$ cat src/rtl/controller_fsm.sv
// controller_fsm: two-phase FETCH/EXECUTE control unit for the single-accumulator CPU datapath
module controller_fsm (
    input  logic       Clk,
    input  logic       reset,
    input  logic [3:0] Opcode,
    input  logic       Z,
    input  logic       C,
    output logic       LoadIR,
    output logic       IncPC,
    output logic       SelPC,
    output logic       LoadPC,
    output logic       LoadReg,
    output logic       LoadAcc,
    output logic [1:0] SelAcc,
    output logic [3:0] SelALU
);
    localparam logic [3:0] OP_NOP        = 4'b0000;
    localparam logic [3:0] OP_ADD        = 4'b0001;
    localparam logic [3:0] OP_SUB        = 4'b0010;
    localparam logic [3:0] OP_NOR        = 4'b0011;
    localparam logic [3:0] OP_REG_TO_ACC = 4'b0100;
    localparam logic [3:0] OP_ACC_TO_REG = 4'b0101;
    localparam logic [3:0] OP_JMPZ_REG   = 4'b0110;
    localparam logic [3:0] OP_JMPZ_IMM   = 4'b0111;
    localparam logic [3:0] OP_JMPC_REG   = 4'b1000;
    localparam logic [3:0] OP_JMPC_IMM   = 4'b1010;
    localparam logic [3:0] OP_SHFL       = 4'b1011;
    localparam logic [3:0] OP_SHFR       = 4'b1100;
    localparam logic [3:0] OP_IMM_TO_ACC = 4'b1101;
    localparam logic [3:0] OP_HALT       = 4'b1111;

    localparam logic [1:0] ACC_FROM_REG = 2'b01;
    localparam logic [1:0] ACC_FROM_IMM = 2'b10;

    typedef enum logic [1:0] {
        S_RESET  = 2'b00,
        S_FETCH  = 2'b01,
        S_EXEC   = 2'b10,
        S_UNUSED = 2'b11
    } state_t;

    state_t r_state;
    logic   w_taken;
    logic   w_imm_jump;

    // Z-conditioned jumps test Z, C-conditioned jumps test C; IMM forms load PC from the immediate
    assign w_taken    = (Opcode == OP_JMPZ_REG || Opcode == OP_JMPZ_IMM) ? Z : C;
    assign w_imm_jump = (Opcode == OP_JMPZ_IMM || Opcode == OP_JMPC_IMM);

    // Alternate fetch and execute; the unused encoding recovers into fetch
    always_ff @(posedge Clk or posedge reset) begin
        if (reset)
            r_state <= S_RESET;
        else
            r_state <= (r_state == S_FETCH) ? S_EXEC : S_FETCH;
    end

    // Strobes decode from the state, plus opcode and flags during execute only
    always_comb begin
        LoadIR  = 1'b0;
        IncPC   = 1'b0;
        SelPC   = 1'b0;
        LoadPC  = 1'b0;
        LoadReg = 1'b0;
        LoadAcc = 1'b0;
        SelAcc  = 2'b00;
        SelALU  = 4'b0000;
        if (r_state == S_FETCH)
            LoadIR = 1'b1;
        else if (r_state == S_EXEC) begin
            case (Opcode)
                OP_ADD, OP_SUB, OP_NOR, OP_SHFL, OP_SHFR: begin
                    LoadAcc = 1'b1;
                    SelALU  = Opcode;
                    IncPC   = 1'b1;
                end
                OP_REG_TO_ACC: begin
                    LoadAcc = 1'b1;
                    SelAcc  = ACC_FROM_REG;
                    IncPC   = 1'b1;
                end
                OP_IMM_TO_ACC: begin
                    LoadAcc = 1'b1;
                    SelAcc  = ACC_FROM_IMM;
                    IncPC   = 1'b1;
                end
                OP_ACC_TO_REG: begin
                    LoadReg = 1'b1;
                    IncPC   = 1'b1;
                end
                OP_JMPZ_REG, OP_JMPZ_IMM, OP_JMPC_REG, OP_JMPC_IMM: begin
                    SelPC  = w_imm_jump;
                    LoadPC = w_taken;
                    IncPC  = ~w_taken;
                end
                OP_HALT: ;
                OP_NOP:  IncPC = 1'b1;
                default: IncPC = 1'b1;
            endcase
        end
    end
endmodule

$ cat config.mk
export PLATFORM = ihp-sg13g2
export DESIGN_NAME = controller_fsm
export DESIGN_NICKNAME = d
export VERILOG_FILES = /design/src/rtl/controller_fsm.sv
export SDC_FILE = /design/constraint.sdc
export NUM_CORES = 1
export LEC_CHECK = 0
export ABC_AREA = 1
export BUFFER_PORTS_ARGS = -buffer_cell sg13g2_buf_1
export CAP_MARGIN = 0
export CELL_PAD_IN_SITES_DETAIL_PLACEMENT = 2
export CELL_PAD_IN_SITES_GLOBAL_PLACEMENT = 2
export CORE_AREA = 18 18 81 84
export DETAILED_ROUTE_END_ITERATION = 16
export DIE_AREA = 0 0 99 102
export GPL_TIMING_DRIVEN = 1
export PLACE_DENSITY_LB_ADDON = 0.1
export RECOVER_POWER = 100
export SYNTH_ARGS = -nofsm -noshare
export SYNTH_HDL_FRONTEND = slang
export SYNTH_SLANG_ARGS = --single-unit
$ cat constraint.sdc
create_clock -name Clk -period 1.4 [get_ports Clk]
set_clock_uncertainty 0.2 [all_clocks]
set_input_delay 0 -clock Clk [delete_from_list [all_inputs] [get_ports Clk]]
set_output_delay 0 -clock Clk [all_outputs]
set_load 0.01 [all_outputs]
-- Word-level counts from Yosys, hierarchy flattened
Index checks and enable logic that the tools add are counted.
- flip-flop bits (word level): 2
- input port bits: 8
- output and inout bits: 12
- eq/ne operators: 15
- multiplexer cells: 24
- bitwise operators: 1
- reduce and logical (&&, ||, !) cells: 5
- operators with widths (cell ; count):
    4-bit == test (second input constant) ; 6
    4-bit by 3-bit == test with 1-bit output (second input constant) ; 4
    1-bit two-way mux ; 16
    4-bit two-way mux ; 3
    4-bit by 2-bit == test with 1-bit output (second input constant) ; 2
    7-bit OR reduction ; 1
    2-bit two-way mux ; 3
    5-bit OR reduction ; 1
    4-bit by 1-bit == test with 1-bit output (second input constant) ; 1
    2-bit one-hot mux with 2 select lines ; 1
    4-bit OR reduction ; 1
    2-bit by 1-bit == test with 1-bit output (second input constant) ; 1
    2-bit == test (second input constant) ; 1
    1-bit logical OR ; 2
    1-bit one-hot mux with 2 select lines ; 1
    1-bit NOT ; 1

-- Longest topological paths before layout
Gate-level depths: netlist (run 1).
- depth after elaboration: 7
- depth in mapped cells: 7
- gate-level depth less buffers: 7

-- Worst setup path before layout (run 1)
OpenSTA, ideal clock, no wires.
- kind: flip-flop to output port
- start: reg r_state[0]
- end: out SelPC
- arrival time: 0.505 ns
- data required time: 1.200 ns
- path slack: 0.695 ns
- cell stages (with the launch flop): 6
- path buffers: 0
- cell sequence: dfrbpq_1 -> inv_2 -> nand2_2 -> inv_2 -> nand2_1 -> a21oi_1
- longest elaborated chain between the ends: 3
- elaborated cells on any way between the ends: 4
- ends and longest elaborated chain (element ; line ; RTL):
    start: declaration ; 42 ; state_t r_state;
    start signal: assignment ; 55 ; r_state <= (r_state == S_FETCH) ? S_EXEC : S_FETCH;
    2-bit == test ; 70 ; else if (r_state == S_EXEC) begin
    1-bit two-way mux ; 70 ;
    1-bit two-way mux (*) ; 68 ; if (r_state == S_FETCH)
    end: declaration ; 10 ; output logic SelPC,
Every way passes the cells marked *; elsewhere a longest branch is shown, timed or not.

-- Final worst setup path (run 1)
Ends and elaborated chain as after synthesis.

==> qor.yml, run 1 <==
run_status:
  status: "finished, final reports clean"
final_layout:
  area_growth_pct: 35.06
  top_register: "r_state"
  largest_reg_flops: 2
  fin_nets: 79
  largest_registers: "r_state (2)"
  fillCellCount: 335
  drive_above_1_share: 0.2464
  diodes: 0
detailed_routing:
  drtIter0Drc: 28
  wl_per_cell_microns: 22.20
  via_per_inst: 4.710
  drc: 0
  dr_wl_metal4_microns: 0
  vias: 325
  wl_metal3_microns: 646
  drtAntennaViolNets: 0
  drtPass1Iterations: 4
  drt-total-wl_mm: 1.532
  wirelength_metal2_microns: 885
clock_network:
  cts_setup_buffers: 0
  cts_root_buf: "buf_2"
  clk_pin_slew_ns: 0.02
  cts.path.max_buffers: 2
  cts_buffers: 3
  worst_skew_pair.late_latency_ns: 0.13
  clock-sinks: 2
  cts_tree: "built"
  htree_num_levels: 1
  cts_resized: 0
  cts_hold_buf: 1
yosys:
  ys_seq_area_frac: 0.1993
  synth_cell_types: 16
  ys_ff_latch: 2
  yosysWarnings: 1
  synth_cells: 46
  ys_top_cells_by_area: "dfrbpq_1 20%, nand2_1 8.9%, nand2_2 8.9%, nor2_1 8.9%, nor2_2 8.9%"
  synth_area_sq_um: 491.7
  synth_ff_type: "dfrbpq_1"
  synth_fp_nets: 54
  yosys.area.top_type: "dfrbpq_1"
  syn_area_per_cell_sq_um: 10.69
  synth_top_area_frac: 0.1993
  yosys-top-cells-count: "6 x nand2_1, 6 x nor2_1"
grt:
  track_usage: 0.02368
  grt_overflow: 0
  antenna_found_initial: 0
  grt_pass1_wl_mm: 2.505
  grt_pass1_vias: 397
  grt_start_max_net_pins: 7
sta:
  worst_pin_slew_ns: 0.1711
  slew_violations: 0
  hold_viol_final: 0
  clock.fmax_ghz: 0.9206
  period_share: 0.7759
  rsz0062_at_grt: "false"
  worst_slack_ns: 0.3137
  setup_violations: 0
  period_needed_ns: 1.086
  setup_tns_ns: 0
  slew-limit-headroom: 0.9318
  drv_fanout: 0
  fin_hold_ws_ns: 0.07317
placement:
  dp_hpwl_mm: 1.341
  routabilityCongestion: 0.4721
  io_buffers: 19
  place_ws_ns: 0.5133
worst_setup_path:
  start_kind: "flop"
  path_cells: "inv_1, nand2_1, inv_2, nand2_1, a21oi_1, buf_1"
  crit_family: "simple AND/OR/NAND/NOR gates"
  critPathBufInv: 3
  cpMaxStageDelayCell: "dfrbpq_1"
  end_kind: "output port"
  cp.arrival_ns: 0.89
  criticalPathCategory: "flop to output port"
  cp_max_fo: 6
  cpMostUsedCell: "nand2_1"
  max_stage_delay_ns: 0.16
  critPathRequiredTime_ns: 1.20
die:
  die_area_sq_um: 10100
  n_tap_cell: 0
  die_y_microns: 102
  row_count: 17
  die_w_microns: 99
  start_util: 0.1226
  io_pins: 20
  core_area_sq_um: 4010
pwr:
  p_leak_nw: 204.9
  p_per_area_nw_per_um2: 254.7
  p_total_mw: 0.1692
  ir_worst_vdd_uv: 1356
flow_run:
  drv_cap: 0
hold_path:
  min_path_type: "flop to flop"
[per-stage QoR]
step / std cells / cell area [sq um] / utilization
4_1_cts: 69 / 673.1 / 0.1679
3_5_place_dp: 65 / 629.6 / 0.1570
6_report: 69 / 664.1 / 0.1656
5_1_grt: 69 / 664.1 / 0.1656
3_3_place_gp: 65 / 629.6 / 0.1570
2_1_floorplan: 46 / 491.7 / -
[path summary, 6_finish.rpt]
kind / to / from / depth (start not counted) / slack [ns]
max: SelPC / r_state[0] / 6 / 0.31
min: r_state[1] / r_state[1] / 1 / 0.07
max reg2reg: r_state[0] / r_state[0] / 3 / 0.74
min reg2reg: r_state[1] / r_state[1] / 1 / 0.07
max in group asynchronous: r_state[1] / reset / 3 / 0.73
min in group asynchronous: r_state[0] / reset / 3 / 0.25
[area by class of cell]
class | count | area, sq um | share of cell area
multi-input combinational | 34 | 301.2 | 0.4536
timing repair buffer | 20 | 154.2 | 0.2322
clock buffer | 3 | 27.22 | 0.04098
inverter | 10 | 83.46 | 0.1257
sequential | 2 | 97.98 | 0.1475
[kinds of logic (layout without fill, tap and decap cells)]
| group | count (synthesis) | after routing | synth area share |
|---|---|---|---|
| AO/OA/AOI/OAI | 3 | 3 | 0.05535 |
| buffers and inverters | 10 | 33 | 0.1734 |
| flip-flops | 2 | 2 | 0.1993 |
| AND/OR/NAND/NOR | 31 | 31 | 0.5720 |
[metal layers]
layer | vias to the layer above | global-route usage | share of wire
Metal1 | 186 | - | -
Metal2 | 139 | 0.06394 | 0.58
Metal3 | 0 | 0.03382 | 0.42
Metal4 | 0 | 0 | 0
Metal5 | - | 0 | 0
[report_power, final]
group          switching (mW)  total [mW]  internal (mW)
Clock                  0.0207      0.0624         0.0415
Combinational          0.0199      0.0318         0.0119
Sequential                  0      0.0749         0.0749
[layout by cell type, fill, tap and decap left out, types with 2 or more instances in the layout]
| cell type | n |
|---|---|
| buf_1 | 19 |
| inv_4 | 2 |
| dfrbpq_1 | 2 |
| nor2_1 | 6 |
| o21ai_1 | 2 |
| inv_1 | 4 |
| nor3_1 | 3 |
| nand2_1 | 7 |
| nand2_2 | 3 |
| nor2_2 | 4 |
| inv_2 | 3 |
| buf_2 | 3 |
| nand3_1 | 4 |
Note: power is estimated with default switching activity, not from simulation.
==> inputs of run 2 (changes only) <==
ABC_AREA = 0   (was 1)
clock period = 1.1 ns   (was 1.4 ns; I/O delays follow)
==> qor.yml, run 2 <==
placement:
  routabilityCongestion: 0.4900  # was 0.4721
  dp_hpwl_mm: 1.397  # was 1.341 mm
  io_buffers: 19  # unchanged
  place_ws_ns: 0.2054  # was 0.5133 ns
  dpl.cell_count: 63  # was 65
  place_area_sq_um: 622.3  # was 629.6 sq um
pwr:
  clkPwrFrac: 0.356  # was 0.369
  p_seq_frac: 0.445  # was 0.443
  intPower_mw: 0.1667  # was 0.1284 mW
  p_switching_mw: 0.04733  # was 0.04057 mW
  p_leak_nw: 204.3  # was 204.9 nW
  ir_worst_vdd_uv: 1971  # was 1356 uV
  p_total_mw: 0.2142  # was 0.1692 mW
  switching_share: 0.2209  # was 0.2398
  combPwrFrac: 0.199  # was 0.188
  p_per_area_nw_per_um2: 321.7  # was 254.7 nW/um^2
detailed_routing:
  drtIter0Drc: 9  # was 28
  drtAntennaViolNets: 0  # unchanged
  dr_wl_metal4_microns: 26  # was 0 microns
  via_per_inst: 5.328  # was 4.710
  drc: 0  # unchanged
  drt-total-wl_mm: 1.654  # was 1.532 mm
  wl_metal3_microns: 827  # was 646 microns
  wl_per_cell_microns: 24.69  # was 22.20 microns
  wirelength_metal2_microns: 800  # was 885 microns
  vias: 357  # was 325
  drtPass1Iterations: 4  # unchanged
sta:
  slew_violations: 0  # unchanged
  period_needed_ns: 0.9803
  rsz0062_at_grt: "false"  # unchanged
  slew-limit-headroom: 0.9367  # was 0.9318
  worst_slack_ns: 0.1197  # was 0.3137 ns
  worst_pin_slew_ns: 0.1587  # was 0.1711 ns
  fin_hold_ws_ns: 0.08349  # was 0.07317 ns
  setup_tns_ns: 0  # unchanged
  drv_fanout: 0  # unchanged
  setup_violations: 0  # unchanged
  hold_viol_final: 0  # unchanged
  clock.fmax_ghz: 1.020
  period_share: 0.8912
final_layout:
  diodes: 0  # unchanged
  largest_reg_flops: 2  # unchanged
  final_area_sq_um: 665.9  # was 664.1 sq um
  final_common_cell: "buf_1"  # unchanged
  layout_common_cells: "21 x buf_1, 5 x inv_1, 4 x nor4_1, 4 x nor2b_1, 4 x nor2_1"  # was 19 x buf_1, 7 x nand2_1, 6 x nor2_1
  final_core_util: 0.1661  # was 0.1656
  largest_registers: "r_state (2)"  # unchanged
  fin_nets: 77  # was 79
  finalNonFillerCells: 67  # was 69
  top_register: "r_state"  # unchanged
  drive_above_1_share: 0.1045  # was 0.2464
  area_growth_pct: 28.77  # was 35.06%
yosys:
  synth_most_common_cell: "inv_1"
  synth_area_sq_um: 517.1  # was 491.7 sq um
  synth_ff_type: "dfrbpq_1"  # unchanged
  ys_seq_area_frac: 0.1895  # was 0.1993
  synth_fp_nets: 52  # was 54
  synth_cell_types: 22  # was 16
  yosysWarnings: 1  # unchanged
  syn_area_per_cell_sq_um: 11.75  # was 10.69 sq um
  ys_ff_latch: 2  # unchanged
  yosys.area.top_type: "dfrbpq_1"  # unchanged
  synth_cells: 44  # was 46
  ys_top_cells_by_area: "dfrbpq_1 19%, buf_8 9.1%, nor4_1 8.4%, nor2b_1 7.0%, nor2_1 5.6%"  # was dfrbpq_1 20%, nand2_1 8.9%, nand2_2 8.9%, nor2_1 8.9%, nor2_2 8.9%
  synth_top_area_frac: 0.1895  # was 0.1993
  yosys-top-cells-count: "5 x inv_1, 4 x nor2_1, 4 x nor2b_1, 4 x nor4_1"  # was 6 x nand2_1, 6 x nor2_1
run_status:
  status: "finished, final reports clean"  # unchanged
worst_setup_path:
  r2r-start: "r_state[1]"  # was r_state[0]
  reg2regPathDepth: 2  # was 3
  start_kind: "flop"  # unchanged
  rrSetupSlack_ns: 0.46  # was 0.74 ns
  end_kind: "output port"  # unchanged
  r2r_end: "r_state[1]"  # was r_state[0]
  criticalPathCategory: "flop to output port"  # unchanged
  cp_max_fo: 3  # was 6
  critPathRequiredTime_ns: 0.90  # was 1.20 ns
  cp.arrival_ns: 0.78  # was 0.89 ns
clock_network:
  cts_buffers: 3  # unchanged
  cts_root_buf: "buf_2"  # unchanged
  cts_tree: "built"  # unchanged
  worst_skew_pair.late_latency_ns: 0.13  # about the same
  cts.path.max_buffers: 2  # unchanged
  clock-sinks: 2  # unchanged
  clk_pin_slew_ns: 0.02  # about the same
  htree_num_levels: 1  # unchanged
  cts_setup_buffers: 0  # unchanged
  cts_resized: 0  # unchanged
grt:
  grt_overflow: 0  # unchanged
  grt_pass1_vias: 426  # was 397
  track_usage: 0.02357  # was 0.02368
  grt_start_max_net_pins: 9  # was 7
  grt_pass1_wl_mm: 2.606  # was 2.505 mm
  antenna_found_initial: 0  # unchanged
hold_path:
  hp-start: "Opcode[2]"  # was r_state[1]
  hold_end: "SelALU[0]"  # was r_state[1]
  whs_path_depth: 3  # was 1
  min_path_type: "primary input to output port"  # was flop to flop
die:
  die_y_microns: 102  # unchanged
  row_count: 17  # unchanged
  die_area_sq_um: 10100  # unchanged
  core_area_sq_um: 4010  # unchanged
  die_w_microns: 99  # unchanged
  io_pins: 20  # unchanged
  n_tap_cell: 0  # unchanged
  start_util: 0.1290  # was 0.1226
flow_run:
  drv_cap: 0  # unchanged
## run 2: changes by cell type after synthesis, moves of 3 or more
cell	delta
nor2b_1	+4
nor2_2	-4
nand2_2	-4
nand2_1	-4
nand2b_1	+3
nor4_1	+4
inv_2	-3
nand3_1	-3
## run 2: area by class of cell
cell class	count	area, sq um
repair buffers	22	168.7
flip-flops and latches	2	97.98
clock buffers	3	27.22
inverters	6	34.47
fillers	333	3344
multi-input cells	34	337.5
## run 2: cells by family after synthesis
logic type,share of synthesized area
simple gates,0.4773
buf+inv,0.1579
compound gates,0.1402
flops,0.1895
mux,0.03509
## run 2: worst max-delay path by stage
| stage | from | to | slack (ns) | depth (start not counted) |
|---|---|---|---|---|
| final | r_state[1] | LoadAcc | 0.12 | 4 |
| after global routing | r_state[0] | SelAcc[0] | 0.01 | 3 |
| after CTS | r_state[0] | SelAcc[0] | 0.07 | 3 |
| after detailed placement | Opcode[1] | SelALU[3] | 0.21 | 6 |
| after global placement | Opcode[1] | SelALU[3] | 0.19 | 6 |
| after floorplan | r_state[0] | LoadReg | 0.38 | 2 |
## run 2: per-layer routing
layer,GRT usage,vias to the layer above,share of wire
Metal4,0,0,0.016
Metal1,-,197,-
Metal5,0,-,0
Metal3,0.04013,2,0.50
Metal2,0.05548,158,0.48
## run 2: power by group through the flow
stage / Sequential, mW / Clock, mW / Combinational [mW]
after floorplan: 0.0959 / 0 / 0.0313
after global placement: 0.0958 / 0 / 0.0418
after detailed placement: 0.0958 / 0 / 0.0411
after CTS: 0.0954 / 0.0798 / 0.0434
after global routing: 0.0954 / 0.0835 / 0.0486
final: 0.0954 / 0.0762 / 0.0426
## run 2: critical path, stage by stage, from the launching register on
cell,delay [ns]
dfrbpq_1,0.19
nor2b_1,0.16
o21ai_1,0.07
a221oi_1,0.10
buf_1,0.13
## run 2: timing repair
action                                  CTS  global route
hold buffers                              1             0
endpoints found under the setup margin    0             0
hold endpoints to repair                  2             0
==> inputs of run 3 (changes only) <==
PLACE_DENSITY = 0.6   (was unset)
PLACE_DENSITY_LB_ADDON = unset   (was 0.1)
==> qor.yml, run 3 (same netlist as run 2, synthesis figures left out) <==
final_layout:
  area_growth_pct: 30.18  # was 28.77%
  finalNonFillerCells: 68  # was 67
  top_register: "r_state"  # unchanged
  final_area_sq_um: 673.1  # was 665.9 sq um
  final_common_cell: "buf_1"  # unchanged
  final_core_util: 0.1679  # was 0.1661
  largest_reg_flops: 2  # unchanged
  drive_above_1_share: 0.1029  # was 0.1045
  largest_registers: "r_state (2)"  # unchanged
  diodes: 0  # unchanged
  fin_nets: 78  # was 77
  layout_common_cells: "22 x buf_1, 5 x inv_1, 4 x nor4_1, 4 x nor2b_1, 4 x nor2_1"  # was 21 x buf_1, 5 x inv_1, 4 x nor4_1, 4 x nor2b_1, 4 x nor2_1
clock_network:
  cts.path.max_buffers: 2  # unchanged
  cts_resized: 0  # unchanged
  cts_setup_buffers: 0  # unchanged
  clock-sinks: 2  # unchanged
  cts_hold_buf: 1  # unchanged
  clk_pin_slew_ns: 0.02  # about the same
  worst_skew_pair.late_latency_ns: 0.13  # about the same
  cts_buffers: 3  # unchanged
  cts_root_buf: "buf_2"  # unchanged
  htree_num_levels: 1  # unchanged
  cts_tree: "built"  # unchanged
sta:
  fin_hold_ws_ns: 0.03578  # was 0.08349 ns
  period_needed_ns: 0.9917  # was 0.9803 ns
  setup_tns_ns: 0  # unchanged
  clock.fmax_ghz: 1.008  # was 1.020 GHz
  drv_fanout: 0  # unchanged
  setup_violations: 0  # unchanged
  slew_violations: 0  # unchanged
  worst_pin_slew_ns: 0.1509  # was 0.1587 ns
  rsz0062_at_grt: "false"  # unchanged
  hold_viol_final: 0  # unchanged
  period_share: 0.9015  # was 0.8912
  worst_slack_ns: 0.1083  # was 0.1197 ns
  slew-limit-headroom: 0.9398  # was 0.9367
worst_setup_path:
  cp_max_fo: 7  # was 3
  end_kind: "output port"  # unchanged
  cp.arrival_ns: 0.79  # was 0.78 ns
  start_kind: "flop"  # unchanged
  critPathLaunch: "r_state[0]"  # was r_state[1]
  r2r-start: "r_state[1]"  # unchanged
  critPathRequiredTime_ns: 0.90  # about the same
  criticalPathCategory: "flop to output port"  # unchanged
pwr:
  p_total_mw: 0.2185  # was 0.2142 mW
  p_per_area_nw_per_um2: 324.5  # was 321.7 nW/um^2
  p_leak_nw: 204.0  # was 204.3 nW
  ir_worst_vdd_uv: 961.5  # was 1971 uV
detailed_routing:
  via_per_inst: 5.529  # was 5.328
  drtPass1Iterations: 2  # was 4
  drc: 0  # unchanged
  drt-total-wl_mm: 1.690  # was 1.654 mm
  vias: 376  # was 357
  drtIter0Drc: 24  # was 9
  drtAntennaViolNets: 0  # unchanged
  wl_per_cell_microns: 24.85  # was 24.69 microns
grt:
  grt_pass1_wl_mm: 2.750  # was 2.606 mm
  grt_overflow: 0  # unchanged
  grt_pass1_vias: 448  # was 426
  track_usage: 0.02555  # was 0.02357
  grt_start_max_net_pins: 9  # unchanged
  antenna_found_initial: 0  # unchanged
placement:
  place_area_sq_um: 629.6  # was 622.3 sq um
  routabilityCongestion: 0.5073  # was 0.4900
  place_ws_ns: 0.2086  # was 0.2054 ns
  dp_hpwl_mm: 1.405  # was 1.397 mm
  dpl.cell_count: 64  # was 63
  io_buffers: 19  # unchanged
die:
  start_util: 0.1290  # unchanged
  core_area_sq_um: 4010  # unchanged
  die_area_sq_um: 10100  # unchanged
  die_w_microns: 99  # unchanged
  io_pins: 20  # unchanged
  die_y_microns: 102  # unchanged
  row_count: 17  # unchanged
  n_tap_cell: 0  # unchanged
flow_run:
  drv_cap: 0  # unchanged
run_status:
  status: "finished, final reports clean"  # unchanged
hold_path:
  hp-start: "Opcode[2]"  # unchanged
  min_path_type: "primary input to output port"  # unchanged
run 3: cell count changes in the layout (fill, tap and decap cells not counted):
cell	previous run	this run
buf_1	21	22
run 3: report_power, final:
part           internal [mW]  switching (mW)  total, mW
combinational         0.0191          0.0244     0.0435
clock                 0.0528          0.0265     0.0796
sequential            0.0954               0     0.0954
total                  0.167          0.0510      0.218
run 3: metal layers:
metal | wire, microns | track usage
Metal5 | 0 | 0
Metal3 | 888 | 0.04719
Metal4 | 0 | 0
Metal2 | 801 | 0.05548
run 3: path summary, 6_finish.rpt:
| path | end | slack (ns) | cells past startpoint |
|---|---|---|---|
| min in group asynchronous | r_state[0] | 0.26 | 3 |
| max reg2reg | r_state[1] | 0.45 | 2 |
| max | SelAcc[0] | 0.11 | 3 |
| max in group asynchronous | r_state[1] | 0.42 | 3 |
| min | SelALU[0] | 0.04 | 3 |
| min reg2reg | r_state[0] | 0.10 | 1 |
run 3: layout make-up:
type                    count  area (sq um)
inverters                   6         34.47
fillers                   330          3337
flip-flops and latches      2         97.98
repair buffers             23         176.0
clock buffers               3         27.22
multi-input cells          34         337.5
run 3: worst max-delay path: stages (launching register included):
cell and delay, ns:
dfrbpq_1 0.18, nand2b_2 0.18, nor4_1 0.17, buf_1 0.13
